<file path="src/rtl/tomasulo_pkg.sv">
// Shared definitions for the Tomasulo core reservation stations.
// Contents: default widths, opcode constants, the reservation-station
// entry state type and the "value present" tag.
package tomasulo_pkg;

    localparam int unsigned RS_TAG_W  = 4;
    localparam int unsigned RS_DATA_W = 16;
    localparam int unsigned RS_OP_W   = 3;

    localparam logic [2:0] OP_ADD = 3'b001;
    localparam logic [2:0] OP_SUB = 3'b010;

    // Tag value meaning "operand value already present"
    localparam int unsigned TAG_NONE = 0;

    typedef enum logic [1:0] {
        RS_FREE  = 2'd0,
        RS_WAIT  = 2'd1,
        RS_READY = 2'd2,
        RS_EXEC  = 2'd3
    } rs_state_t;

endpackage

</file>
<file path="src/rtl/rs_entry.sv">
// One reservation-station entry: holds opcode, operand values and producer
// tags, captures operands from the issue port (with CDB bypass) or by
// snooping the CDB, and frees itself when its own tag is broadcast.
// Ports:
//   CLK, CLR                 clock, synchronous active-high reset
//   alloc                    write issue data into this (FREE) entry
//   issue_op/vj/qj/vk/qk     issue payload
//   cdb_valid/tag/data       common data bus
//   grant                    dispatch handshake selected this entry
//   own_tag                  tag this entry owns (nonzero)
//   state, op, vj, vk        registered entry contents
module rs_entry
    import tomasulo_pkg::*;
#(
    parameter int unsigned DATA_W = RS_DATA_W,
    parameter int unsigned TAG_W  = RS_TAG_W,
    parameter int unsigned OP_W   = RS_OP_W
) (
    input  logic              CLK,
    input  logic              CLR,
    input  logic              alloc,
    input  logic [OP_W-1:0]   issue_op,
    input  logic [DATA_W-1:0] issue_vj,
    input  logic [TAG_W-1:0]  issue_qj,
    input  logic [DATA_W-1:0] issue_vk,
    input  logic [TAG_W-1:0]  issue_qk,
    input  logic              cdb_valid,
    input  logic [TAG_W-1:0]  cdb_tag,
    input  logic [DATA_W-1:0] cdb_data,
    input  logic              grant,
    input  logic [TAG_W-1:0]  own_tag,
    output rs_state_t         state,
    output logic [OP_W-1:0]   op,
    output logic [DATA_W-1:0] vj,
    output logic [DATA_W-1:0] vk
);

    logic [TAG_W-1:0] qj, qk;
    logic             cdb_live;
    logic             byp_j, byp_k, snp_j, snp_k, own_hit;

    always_comb begin
        cdb_live = cdb_valid && (cdb_tag != TAG_W'(TAG_NONE));
        byp_j    = cdb_live && (issue_qj == cdb_tag);
        byp_k    = cdb_live && (issue_qk == cdb_tag);
        snp_j    = cdb_live && (qj == cdb_tag);
        snp_k    = cdb_live && (qk == cdb_tag);
        own_hit  = cdb_live && (own_tag == cdb_tag);
    end

    always_ff @(posedge CLK) begin
        if (CLR) begin
            state <= RS_FREE;
            op    <= '0;
            vj    <= '0;
            vk    <= '0;
            qj    <= '0;
            qk    <= '0;
        end else begin
            case (state)
                RS_FREE: begin
                    if (alloc) begin
                        op <= issue_op;
                        vj <= byp_j ? cdb_data : issue_vj;
                        qj <= byp_j ? '0 : issue_qj;
                        vk <= byp_k ? cdb_data : issue_vk;
                        qk <= byp_k ? '0 : issue_qk;
                        state <= ((byp_j || issue_qj == '0) && (byp_k || issue_qk == '0))
                                 ? RS_READY : RS_WAIT;
                    end
                end
                RS_WAIT: begin
                    if (snp_j) begin
                        vj <= cdb_data;
                        qj <= '0;
                    end
                    if (snp_k) begin
                        vk <= cdb_data;
                        qk <= '0;
                    end
                    if ((snp_j || qj == '0) && (snp_k || qk == '0))
                        state <= RS_READY;
                end
                RS_READY: begin
                    if (grant)
                        state <= RS_EXEC;
                end
                RS_EXEC: begin
                    if (own_hit)
                        state <= RS_FREE;
                end
                default: state <= RS_FREE;
            endcase
        end
    end

endmodule

</file>
<file path="src/rtl/rs_bank.sv">
// Multi-entry reservation station: issues into the lowest free entry,
// snoops the CDB for missing operands, dispatches one ready op to a
// functional unit and frees each entry when its own tag is broadcast.
// Configuration macro: RS_OLDEST_FIRST_EN -- dispatch the oldest ready
// entry (per-entry age counters) instead of the lowest-index ready entry.
// Ports:
//   CLK, CLR                          clock, synchronous active-high reset
//   issue_valid/op/vj/qj/vk/qk        issue request and payload
//   issue_tag                         tag the next accepted op will own
//   full, count                       occupancy (registered state)
//   cdb_valid/tag/data                common data bus
//   disp_valid/ready/op/vj/vk/tag     dispatch handshake to the FU
module rs_bank
    import tomasulo_pkg::*;
#(
    parameter int unsigned N_ENTRIES = 3,
    parameter int unsigned DATA_W    = RS_DATA_W,
    parameter int unsigned TAG_W     = RS_TAG_W,
    parameter int unsigned OP_W      = RS_OP_W,
    parameter int unsigned BASE_TAG  = 1
) (
    input  logic              CLK,
    input  logic              CLR,
    input  logic              issue_valid,
    input  logic [OP_W-1:0]   issue_op,
    input  logic [DATA_W-1:0] issue_vj,
    input  logic [TAG_W-1:0]  issue_qj,
    input  logic [DATA_W-1:0] issue_vk,
    input  logic [TAG_W-1:0]  issue_qk,
    output logic [TAG_W-1:0]  issue_tag,
    output logic              full,
    output logic [3:0]        count,
    input  logic              cdb_valid,
    input  logic [TAG_W-1:0]  cdb_tag,
    input  logic [DATA_W-1:0] cdb_data,
    output logic              disp_valid,
    input  logic              disp_ready,
    output logic [OP_W-1:0]   disp_op,
    output logic [DATA_W-1:0] disp_vj,
    output logic [DATA_W-1:0] disp_vk,
    output logic [TAG_W-1:0]  disp_tag
);

    localparam int unsigned IDX_W = (N_ENTRIES > 1) ? $clog2(N_ENTRIES) : 1;

    rs_state_t         st     [N_ENTRIES];
    logic [OP_W-1:0]   e_op   [N_ENTRIES];
    logic [DATA_W-1:0] e_vj   [N_ENTRIES];
    logic [DATA_W-1:0] e_vk   [N_ENTRIES];
    logic [TAG_W-1:0]  own_tag[N_ENTRIES];
    logic [N_ENTRIES-1:0] alloc, grant;

    logic             free_found, sel_found;
    logic [IDX_W-1:0] free_idx, sel_idx;
    logic [3:0]       cnt;

    for (genvar g = 0; g < N_ENTRIES; g++) begin : g_entry
        assign own_tag[g] = TAG_W'(BASE_TAG + g);

        rs_entry #(
            .DATA_W(DATA_W),
            .TAG_W (TAG_W),
            .OP_W  (OP_W)
        ) u_entry (
            .CLK      (CLK),
            .CLR      (CLR),
            .alloc    (alloc[g]),
            .issue_op (issue_op),
            .issue_vj (issue_vj),
            .issue_qj (issue_qj),
            .issue_vk (issue_vk),
            .issue_qk (issue_qk),
            .cdb_valid(cdb_valid),
            .cdb_tag  (cdb_tag),
            .cdb_data (cdb_data),
            .grant    (grant[g]),
            .own_tag  (own_tag[g]),
            .state    (st[g]),
            .op       (e_op[g]),
            .vj       (e_vj[g]),
            .vk       (e_vk[g])
        );
    end

    // Lowest free slot and occupancy, both from registered state so a slot
    // freed this cycle becomes visible next cycle.
    always_comb begin
        free_found = 1'b0;
        free_idx   = '0;
        cnt        = '0;
        for (int unsigned i = 0; i < N_ENTRIES; i++) begin
            if (st[i] == RS_FREE) begin
                if (!free_found) begin
                    free_found = 1'b1;
                    free_idx   = IDX_W'(i);
                end
            end else begin
                cnt = cnt + 4'd1;
            end
        end
    end

    assign count     = cnt;
    assign full      = !free_found;
    assign issue_tag = TAG_W'(BASE_TAG) + TAG_W'(free_idx);

`ifdef RS_OLDEST_FIRST_EN
    localparam int unsigned AGE_W = $clog2(N_ENTRIES) + 1;

    // age = number of older live entries; 0 is the oldest.
    logic [AGE_W-1:0] age [N_ENTRIES];
    logic             free_any;
    logic [AGE_W-1:0] free_age;
    logic [AGE_W-1:0] sel_age;

    always_comb begin
        free_any = 1'b0;
        free_age = '0;
        for (int unsigned i = 0; i < N_ENTRIES; i++) begin
            if (st[i] == RS_EXEC && cdb_valid && cdb_tag != TAG_W'(TAG_NONE)
                && cdb_tag == own_tag[i]) begin
                free_any = 1'b1;
                free_age = age[i];
            end
        end
    end

    // A new entry is older than nobody: its age is the live count after
    // this cycle's free, which can only be a different slot.
    always_ff @(posedge CLK) begin
        if (CLR) begin
            for (int unsigned i = 0; i < N_ENTRIES; i++)
                age[i] <= '0;
        end else begin
            for (int unsigned i = 0; i < N_ENTRIES; i++) begin
                if (alloc[i])
                    age[i] <= AGE_W'(cnt) - AGE_W'(free_any);
                else if (free_any && st[i] != RS_FREE && age[i] > free_age)
                    age[i] <= age[i] - 1'b1;
            end
        end
    end

    always_comb begin
        sel_found = 1'b0;
        sel_idx   = '0;
        sel_age   = '0;
        for (int unsigned i = 0; i < N_ENTRIES; i++) begin
            if (st[i] == RS_READY && (!sel_found || age[i] < sel_age)) begin
                sel_found = 1'b1;
                sel_idx   = IDX_W'(i);
                sel_age   = age[i];
            end
        end
    end
`else
    always_comb begin
        sel_found = 1'b0;
        sel_idx   = '0;
        for (int unsigned i = 0; i < N_ENTRIES; i++) begin
            if (st[i] == RS_READY && !sel_found) begin
                sel_found = 1'b1;
                sel_idx   = IDX_W'(i);
            end
        end
    end
`endif

    always_comb begin
        alloc = '0;
        grant = '0;
        if (issue_valid && free_found)
            alloc[free_idx] = 1'b1;
        if (sel_found && disp_ready)
            grant[sel_idx] = 1'b1;
    end

    assign disp_valid = sel_found;
    assign disp_op    = sel_found ? e_op[sel_idx] : '0;
    assign disp_vj    = sel_found ? e_vj[sel_idx] : '0;
    assign disp_vk    = sel_found ? e_vk[sel_idx] : '0;
    assign disp_tag   = sel_found ? own_tag[sel_idx] : '0;

endmodule

</file>
<file path="config.mk">
export PLATFORM = ihp-sg13g2
export DESIGN_NAME = rs_bank
export DESIGN_NICKNAME = d
export VERILOG_FILES = /design/src/rtl/tomasulo_pkg.sv /design/src/rtl/rs_entry.sv /design/src/rtl/rs_bank.sv
export SDC_FILE = /design/constraint.sdc
export NUM_CORES = 1
export LEC_CHECK = 0
export BUFFER_PORTS_ARGS = -buffer_cell sg13g2_buf_2
export CAP_MARGIN = 5
export CELL_PAD_IN_SITES_DETAIL_PLACEMENT = 1
export CELL_PAD_IN_SITES_GLOBAL_PLACEMENT = 1
export CORE_MARGIN = 18
export CORE_UTILIZATION = 30
export DETAILED_ROUTE_END_ITERATION = 10
export GPL_ROUTABILITY_DRIVEN = 0
export GPL_TIMING_DRIVEN = 1
export PLACE_DENSITY_LB_ADDON = 0.1
export SLEW_MARGIN = 0
export SYNTH_ARGS = -nofsm -noshare
export SYNTH_HDL_FRONTEND = slang
export SYNTH_SLANG_ARGS = --single-unit
</file>
<file path="constraint.sdc">
create_clock -name CLK -period 2.3 [get_ports CLK]
set_input_delay 0.23 -clock CLK [delete_from_list [all_inputs] [get_ports CLK]]
set_output_delay 0.23 -clock CLK [all_outputs]
set_load 0.05 [all_outputs]
</file>
==> impl_summary.txt, run 1 <==
----------------------------------------------------
[Power and ir drop]
  Reported leakage power ... 2.04 uW
  Peak supply drop ... 6.67 mV
  Final Power ... 8870 uW
  P per Cell Area ... 474 nW/um2

[Timing]
  Layout Skew ... 8.68 ps
  Final hold vios ... 0
  Fmax ... 482 MHz
  Period utilisation layout ... 90.2%
  Max-fanout violation count ... 1
  Remaining max-slew budget at the tightest pin ... 78.5%
  Slew @ Worst Pin ... 540 ps
  Number of slew-limit violations in the final report ... 0
  Number of setup violations in the final report ... 0
  Setup repair after global routing missed its margin ... false
  Minimum clock period ... 2070 ps
  Setup Total Neg Slack ... 0 ps

[Logic synthesis]
  Leading area contributor after synthesis ... sg13g2_dfrbpq_1
  Mean cell area of the mapped netlist ... 15.6 um2
  Post-synthesis share of cell area spent on and, or, nand and nor gates ... 24.0%
  Post-synthesis xor/xnor area fraction ... 3.17%
  Sequential cell area fraction in the yosys report ... 42.4%
  Top area cells in the synthesized netlist ... sg13g2_dfrbpq_1 (42%), sg13g2_mux2_1 (11%), sg13g2_nor2_1 (9.6%), sg13g2_nand2_1 (3.5%), sg13g2_a22oi_1 (3.4%)
  Yosys cell types ... 36
  Synthesized area ... 15600 um2
  Synthesis Warnings ... 1
  Post-Synthesis Cells ... 998
  Multiplexer fraction of the synthesized cell area ... 11.2%
  Share of Yosys cell area claimed by the top area cell type ... 42.4%
  Flops & latches, synth ... 135
  Compound-gate portion of the synthesized area ... 11.3%
  Dominant combinational cell family by area after synthesis ... simple AND/OR/NAND/NOR gates

[Status]
  Status ... complete, but fails checks
  Violations in the final reports ... max-fanout violations

[Final layout]
  Count of nets after finishing ... 1356
  Area taken by flip-flops and latches ... 6610 um2
  Cell Count, Final, Fillers Out ... 1293
  Diodes inserted ... 0
  Post-layout utilization of the core ... 36.3%
  Proportion of layout cells with a drive suffix above 1 ... 18.3%
  Most frequent cells in the layout ... sg13g2_nor2_1 (206), sg13g2_dfrbpq_1 (135), sg13g2_tiehi (135), sg13g2_buf_2 (124), sg13g2_mux2_1 (96)
  Multi-input combinational cell area ... 7740 um2
  Cell area after layout ... 18700 um2
  Area growth syn-to-layout ... 20.0%
  Fillers ... 3749
  Most common cell after layout, fill and taps aside ... sg13g2_nor2_1

[GRT]
  Largest net degree at the start of global routing ... 17
  First-pass GRT wire length ... 61.9 mm
  All-layer global routing usage ... 7.95%
  Via count of the first global-routing pass ... 8180
  Global-route congestion overflow total ... 0
  Number of antenna violations at the first check in global routing ... 0

[Critical path]
  Crit path DAT ... 1840 ps
  Kind of critical path ... reg2out
  Critical Path Start Type ... flip-flop
  Required arrival time at the worst endpoint ... 2070 ps
  Top fanout value on the critical path ... 8
  CP Capture Type ... output pin

[Routing]
  Violation count after the first detailed-route iteration ... 252
  Routed wl Metal3 ... 18.4 mm
  Length of routed Metal4 wiring ... 297 um
  Routed length on Metal2 ... 22.7 mm
  Via total after detailed routing ... 7392
  Residual DRC count ... 0
  Average detailed-routed wire length per instance ... 32.0 um
  Per-cell via count in the routed design ... 5.72
  Detailed Routing Iterations Pass 1 ... 4
  Post-route ant nets ... 0
  Drt total wl ... 41.4 mm

[Clock tree]
  Clock root buffer master ... sg13g2_buf_8
  CTS clock-pin slew for the worst setup and hold paths ... 30 ps
  CTS tree ... built
  Clock tree sinks ... 135
  Total CTS buffers ... 49
  Total number of H-tree levels ... 5
  Clock latency on the worst-skew pair ... 370 ps
  Maximum buffer depth of the clock tree ... 3

[Floorplan]
  Floorplan Core Area ... 51600 um2
  Number of standard-cell rows in the floorplan ... 60
  Die X ... 264 um
  Top Ports ... 117
  Starting density of the core ... 30.2%
  Overall die area ... 69700 um2
  N_taps ... 0
  Floorplan die height ... 264 um

[Placed design]
  Number of placed instances with taps included ... 1237
  Count of port buffers added during placement ... 110
  Cell area reported after detailed placement ... 17100 um2
  Detail Placement HPWL ... 32.5 mm

[Hold path]
  Hold Crit Class ... in2reg

[Run]
  MaxCap Viol Count ... 0

----------------------------------------------------
[stage by stage]
stage | hold slack [ps] | setup slack (ps)
floorplan | 278 | 859
global placement | 288 | 398
detailed placement | 295 | 357
CTS | 25.4 | 0.668
global route | 19.5 | 11.7
finish | 44.3 | 226
[final cells by class]
class | count | share of cell area (%)
Timing Repair Buffer | 204 | 9.19
Multi-Input combinational cell | 745 | 41.4
Clock buffer | 49 | 8.04
Inverter | 12 | 0.349
Clock inverter | 7 | 0.204
Tie cell | 141 | 5.47
Sequential cell | 135 | 35.4
[Yosys cell counts]
cell type / number
sg13g2_buf_8: 8
sg13g2_buf_1: 51
sg13g2_nor2_2: 34
sg13g2_tielo: 1
sg13g2_inv_1: 12
sg13g2_a21oi_1: 57
sg13g2_buf_4: 14
sg13g2_a221oi_1: 3
sg13g2_buf_2: 28
sg13g2_nor2b_1: 14
sg13g2_nor3_2: 20
sg13g2_a21oi_2: 1
sg13g2_and4_1: 1
sg13g2_nand2_1: 76
sg13g2_o21ai_1: 58
sg13g2_nor3_1: 34
sg13g2_xor2_1: 9
sg13g2_xnor2_1: 25
sg13g2_and2_1: 7
sg13g2_nand4_1: 7
sg13g2_mux2_1: 96
sg13g2_nor4_2: 2
sg13g2_nand3_1: 3
sg13g2_nand2_2: 2
sg13g2_tiehi: 1
sg13g2_or3_1: 2
sg13g2_or2_1: 8
sg13g2_nor4_1: 13
sg13g2_nor2_1: 207
sg13g2_a22oi_1: 49
sg13g2_buf_16: 3
sg13g2_and3_1: 1
sg13g2_a21o_2: 1
sg13g2_a21o_1: 9
sg13g2_dfrbpq_1: 135
sg13g2_nand2b_1: 6
[layer usage]
| layer | vias to the layer above | global-route usage (%) | share of wire, % |
|---|---|---|---|
| Metal1 | 3920 | - | - |
| Metal2 | 3401 | 19.7 | 55 |
| Metal3 | 69 | 12.8 | 44 |
| Metal4 | 2 | 0 | 0.72 |
| Metal5 | - | 0 | 0.017 |
[where the power goes]
| part | switching, uW | internal [uW] | total (uW) |
|---|---|---|---|
| Clock | 930 | 2070 | 3000 |
| Combinational | 1260 | 761 | 2030 |
| Sequential | 153 | 3690 | 3850 |
| Total | 2350 | 6530 | 8870 |
[worst max-delay path, cell delays in order, from the launching register on]
cell	delay, ps
sg13g2_dfrbpq_1	250
sg13g2_nor2b_1	230
sg13g2_buf_2	190
sg13g2_nand2b_1	140
sg13g2_buf_2	170
sg13g2_buf_1	160
sg13g2_a21oi_1	60
sg13g2_a21oi_1	90
sg13g2_buf_2	170
[final timing paths]
path / from / to / slack [ps] / cells past startpoint
setup / recovery: g_entry[0].u_entry.state[1]$_SDFFE_PP0P_ / disp_vj[7] / 230 / 8
hold / removal: issue_op[2] / g_entry[1].u_entry.op[2]$_SDFFE_PP0P_ / 40 / 3
setup reg to reg: g_entry[0].u_entry.state[0]$_SDFFE_PP0P_ / g_entry[2].u_entry.vj[7]$_SDFFE_PP0P_ / 480 / 7
hold reg to reg: g_entry[2].u_entry.op[1]$_SDFFE_PP0P_ / g_entry[2].u_entry.op[1]$_SDFFE_PP0P_ / 300 / 2
[flip-flops by register name, indices dropped and copies added (netlist names)]
signal and cells:
g_entry.u_entry.state 6, g_entry.u_entry.qk 12, g_entry.u_entry.qj 12, g_entry.u_entry.vk 48
g_entry.u_entry.vj 48, g_entry.u_entry.op 9
[what timing repair did]
action	in CTS	in global routing
hold buffers	0	0
gates resized for setup	0	6
setup buffers	0	0
setup endpoints to repair	0	32
[kinds of logic after synthesis]
family	after synthesis
muxes	96
and+or+nand+nor	437
other	2
DFF	135
xor gates and xnor gates	34
AOI/OAI and AO/OA	178
buffers and inverters	116
Power figures use the tool's default switching activity.
==> inputs of run 2 (changes only) <==
- clock period: 2.3 -> 1.98 ns (I/O delays scaled with it)
==> run 2 against run 1 <==
Non-clock buffer count up 13. Global-route usage down 0.093 points. Cell count up 1.0%. Total power up 17%. Die area unchanged. Design area up 1.9%. The run still ends with max-fanout violations unresolved. Sequential share of layout area down 0.63 points. Worst hold slack worse by 17 ps. Largest cell class unchanged. Register-to-register slack worse by 130 ps. Critical endpoint is now disp_vk[8].
==> impl_summary.txt, run 2 (same netlist as run 1, synthesis figures left out) <==
----------------------------------------------------
[GRT]
  Number of antenna violations at the first check in global routing ... 0 (unchanged)
  Via count of the first global-routing pass ... 8294 (+1.4%)
  All-layer global routing usage ... 7.86% (-0.093 points)
  Largest net degree at the start of global routing ... 17 (unchanged)
  Global-route congestion overflow total ... 0 (unchanged)
  First-pass GRT wire length ... 61.2 mm (-1.2%)

[Floorplan]
  Floorplan Core Area ... 51600 um2 (unchanged)
  Number of standard-cell rows in the floorplan ... 60 (unchanged)
  Top Ports ... 117 (unchanged)
  Floorplan die height ... 264 um (unchanged)
  N_taps ... 0 (unchanged)
  Overall die area ... 69700 um2 (unchanged)
  Die X ... 264 um (unchanged)
  Starting density of the core ... 30.2% (unchanged)

[Power and ir drop]
  P per Cell Area ... 546 nW/um2 (+15%)
  Reported leakage power ... 2.02 uW (-0.72%)
  Peak supply drop ... 11.4 mV (+71%)

[Routing]
  Residual DRC count ... 0 (unchanged)
  Per-cell via count in the routed design ... 5.71 (-0.12%)
  Via total after detailed routing ... 7457 (+0.88%)
  Length of routed Metal4 wiring ... 607 um (+100%)
  Average detailed-routed wire length per instance ... 31.6 um (-1.3%)
  Detailed Routing Iterations Pass 1 ... 6 (+2)
  Violation count after the first detailed-route iteration ... 301 (+19%)
  Drt total wl ... 41.3 mm (-0.32%)
  Routed length on Metal2 ... 21.9 mm (-3.4%)
  Routed wl Metal3 ... 18.7 mm (+1.8%)
  Post-route ant nets ... 0 (unchanged)

[Final layout]
  Diodes inserted ... 0 (unchanged)
  Multi-input combinational cell area ... 7780 um2 (+0.45%)
  Most common cell after layout, fill and taps aside ... sg13g2_nor2_1
  Proportion of layout cells with a drive suffix above 1 ... 20.2% (+2.0 points)
  Biggest registers after layout ... g_entry.u_entry.vj (48), g_entry.u_entry.vk (48)
  Area taken by flip-flops and latches ... 6620 um2 (about the same)
  Fillers ... 3710 (-1.0%)
  Count of nets after finishing ... 1369 (+0.96%)
  Cell Count, Final, Fillers Out ... 1306 (+1.0%)
  Area growth syn-to-layout ... 22.3%
  Most frequent cells in the layout ... sg13g2_nor2_1 (206), sg13g2_tiehi (135), sg13g2_dfrbpq_1 (133), sg13g2_buf_2 (124), sg13g2_mux2_1 (96)

[Clock tree]
  CTS clock-pin slew for the worst setup and hold paths ... 30 ps (about the same)
  CTS tree ... built
  Maximum buffer depth of the clock tree ... 3 (unchanged)
  Total number of H-tree levels ... 5 (unchanged)
  Clock latency on the worst-skew pair ... 370 ps (about the same)
  Total CTS buffers ... 49 (unchanged)
  Clock tree sinks ... 135 (unchanged)
  Clock root buffer master ... sg13g2_buf_8

[Timing]
  Period utilisation layout ... 92.2%
  Number of setup violations in the final report ... 0 (unchanged)
  Setup Total Neg Slack ... 0 ps (unchanged)
  Minimum clock period ... 1820 ps
  Final hold vios ... 0 (unchanged)
  Fmax ... 548 MHz
  Setup repair after global routing missed its margin ... false
  Layout Skew ... 6.05 ps (-2.63 ps)
  Remaining max-slew budget at the tightest pin ... 81.9% (+3.5 points)
  Slew @ Worst Pin ... 453 ps (-87.5 ps)
  Max-fanout violation count ... 1 (unchanged)
  Number of slew-limit violations in the final report ... 0 (unchanged)

[Critical path]
  Worst Reg-to-Reg Cells ... 7 (unchanged)
  CP Capture Type ... output pin
  Critical Path Start Type ... flip-flop
  Crit path to ... disp_vk[8]
  Worst r2r dst ... g_entry[2].u_entry.vk[3]$_SDFFE_PP0P_
  Top fanout value on the critical path ... 8 (unchanged)
  Crit path DAT ... 1630 ps (-210 ps)
  R2r startpoint ... g_entry[1].u_entry.state[1]$_SDFFE_PP0P_
  Worst setup slack for register-to-register paths ... 350 ps (-130 ps)
  Required arrival time at the worst endpoint ... 1780 ps (-290 ps)
  Kind of critical path ... reg2out
  Launch point of the critical path ... g_entry[0].u_entry.state[1]$_SDFFE_PP0P_

[Placed design]
  Detail Placement HPWL ... 32.6 mm (+0.55%)
  Number of placed instances with taps included ... 1248 (+0.89%)
  Count of port buffers added during placement ... 110 (unchanged)

[Hold path]
  Hold Crit Class ... in2reg
  Hold Path Stages ... 3 (unchanged)

[Status]
  Status ... complete, but fails checks
  Violations in the final reports ... max-fanout violations

[Run]
  MaxCap Viol Count ... 0 (unchanged)

----------------------------------------------------
## run 2: final cells by class
class | instances | share of cell area (%)
inverter | 12 | 0.343
clock buffer | 49 | 7.89
tie | 141 | 5.37
timing repair buffer | 217 | 10.7
multi-input combinational | 745 | 40.8
clock inverter | 7 | 0.200
sequential | 135 | 34.7
## run 2: worst min-delay path by stage
stage / startpoint / to / slack, ps
after floorplan: g_entry[2].u_entry.op[0]$_SDFFE_PP0P_ / g_entry[2].u_entry.op[0]$_SDFFE_PP0P_ / 280
after global placement: g_entry[0].u_entry.op[1]$_SDFFE_PP0P_ / g_entry[0].u_entry.op[1]$_SDFFE_PP0P_ / 290
after detailed placement: g_entry[2].u_entry.op[0]$_SDFFE_PP0P_ / g_entry[2].u_entry.op[0]$_SDFFE_PP0P_ / 290
after CTS: issue_op[1] / g_entry[2].u_entry.op[1]$_SDFFE_PP0P_ / 8
after global routing: issue_op[1] / g_entry[1].u_entry.op[1]$_SDFFE_PP0P_ / 5
final: issue_op[1] / g_entry[2].u_entry.op[1]$_SDFFE_PP0P_ / 30
## run 2: power breakdown
| part | switching, uW | total (uW) | internal (uW) |
|---|---|---|---|
| Combinational | 1470 | 2450 | 982 |
| Sequential | 188 | 4480 | 4290 |
| Clock | 1070 | 3470 | 2400 |
| Total | 2720 | 10400 | 7680 |
## run 2: worst max-delay path, stage by stage, from the launching register on
cell and delay (ps):
sg13g2_dfrbpq_2 210, sg13g2_nor2b_2 100, sg13g2_buf_2 120, sg13g2_nor2_1 110, sg13g2_buf_4 170, sg13g2_buf_2 140, sg13g2_buf_1 130, sg13g2_a22oi_1 70
sg13g2_nand2_1 50, sg13g2_buf_2 140
## run 2: routing by layer
metal | share of wire, % | track usage (%) | vias up
Metal3 | 45 | 12.9 | 70
Metal2 | 53 | 19.0 | 3440
Metal4 | 1.5 | 0.0434 | 0
Metal5 | 0 | 0 | -
Metal1 | - | - | 3947
## run 2: repair_timing
item | 4_1_cts | 5_1_grt
setup endpoints to repair | 34 | 27
setup buffers | 0 | 0
endpoints found under the hold margin | 4 | 0
gates resized for setup | 15 | 17
hold buffers | 2 | 0
## run 2: per-stage QoR
step           hold WS, ps  setup slack (ps)  total power (uW)  instance area [um2]  util [%]
2_1_floorplan          278               571              6280                16600         -
3_3_place_gp           288              60.6              6940                17400      33.7
3_5_place_dp           294              53.9              6940                17400      33.7
4_1_cts               8.08             0.526             10500                19000      36.8
5_1_grt               5.15              19.9             10900                19100      36.9
6_report              27.4               155             10400                19100      36.9
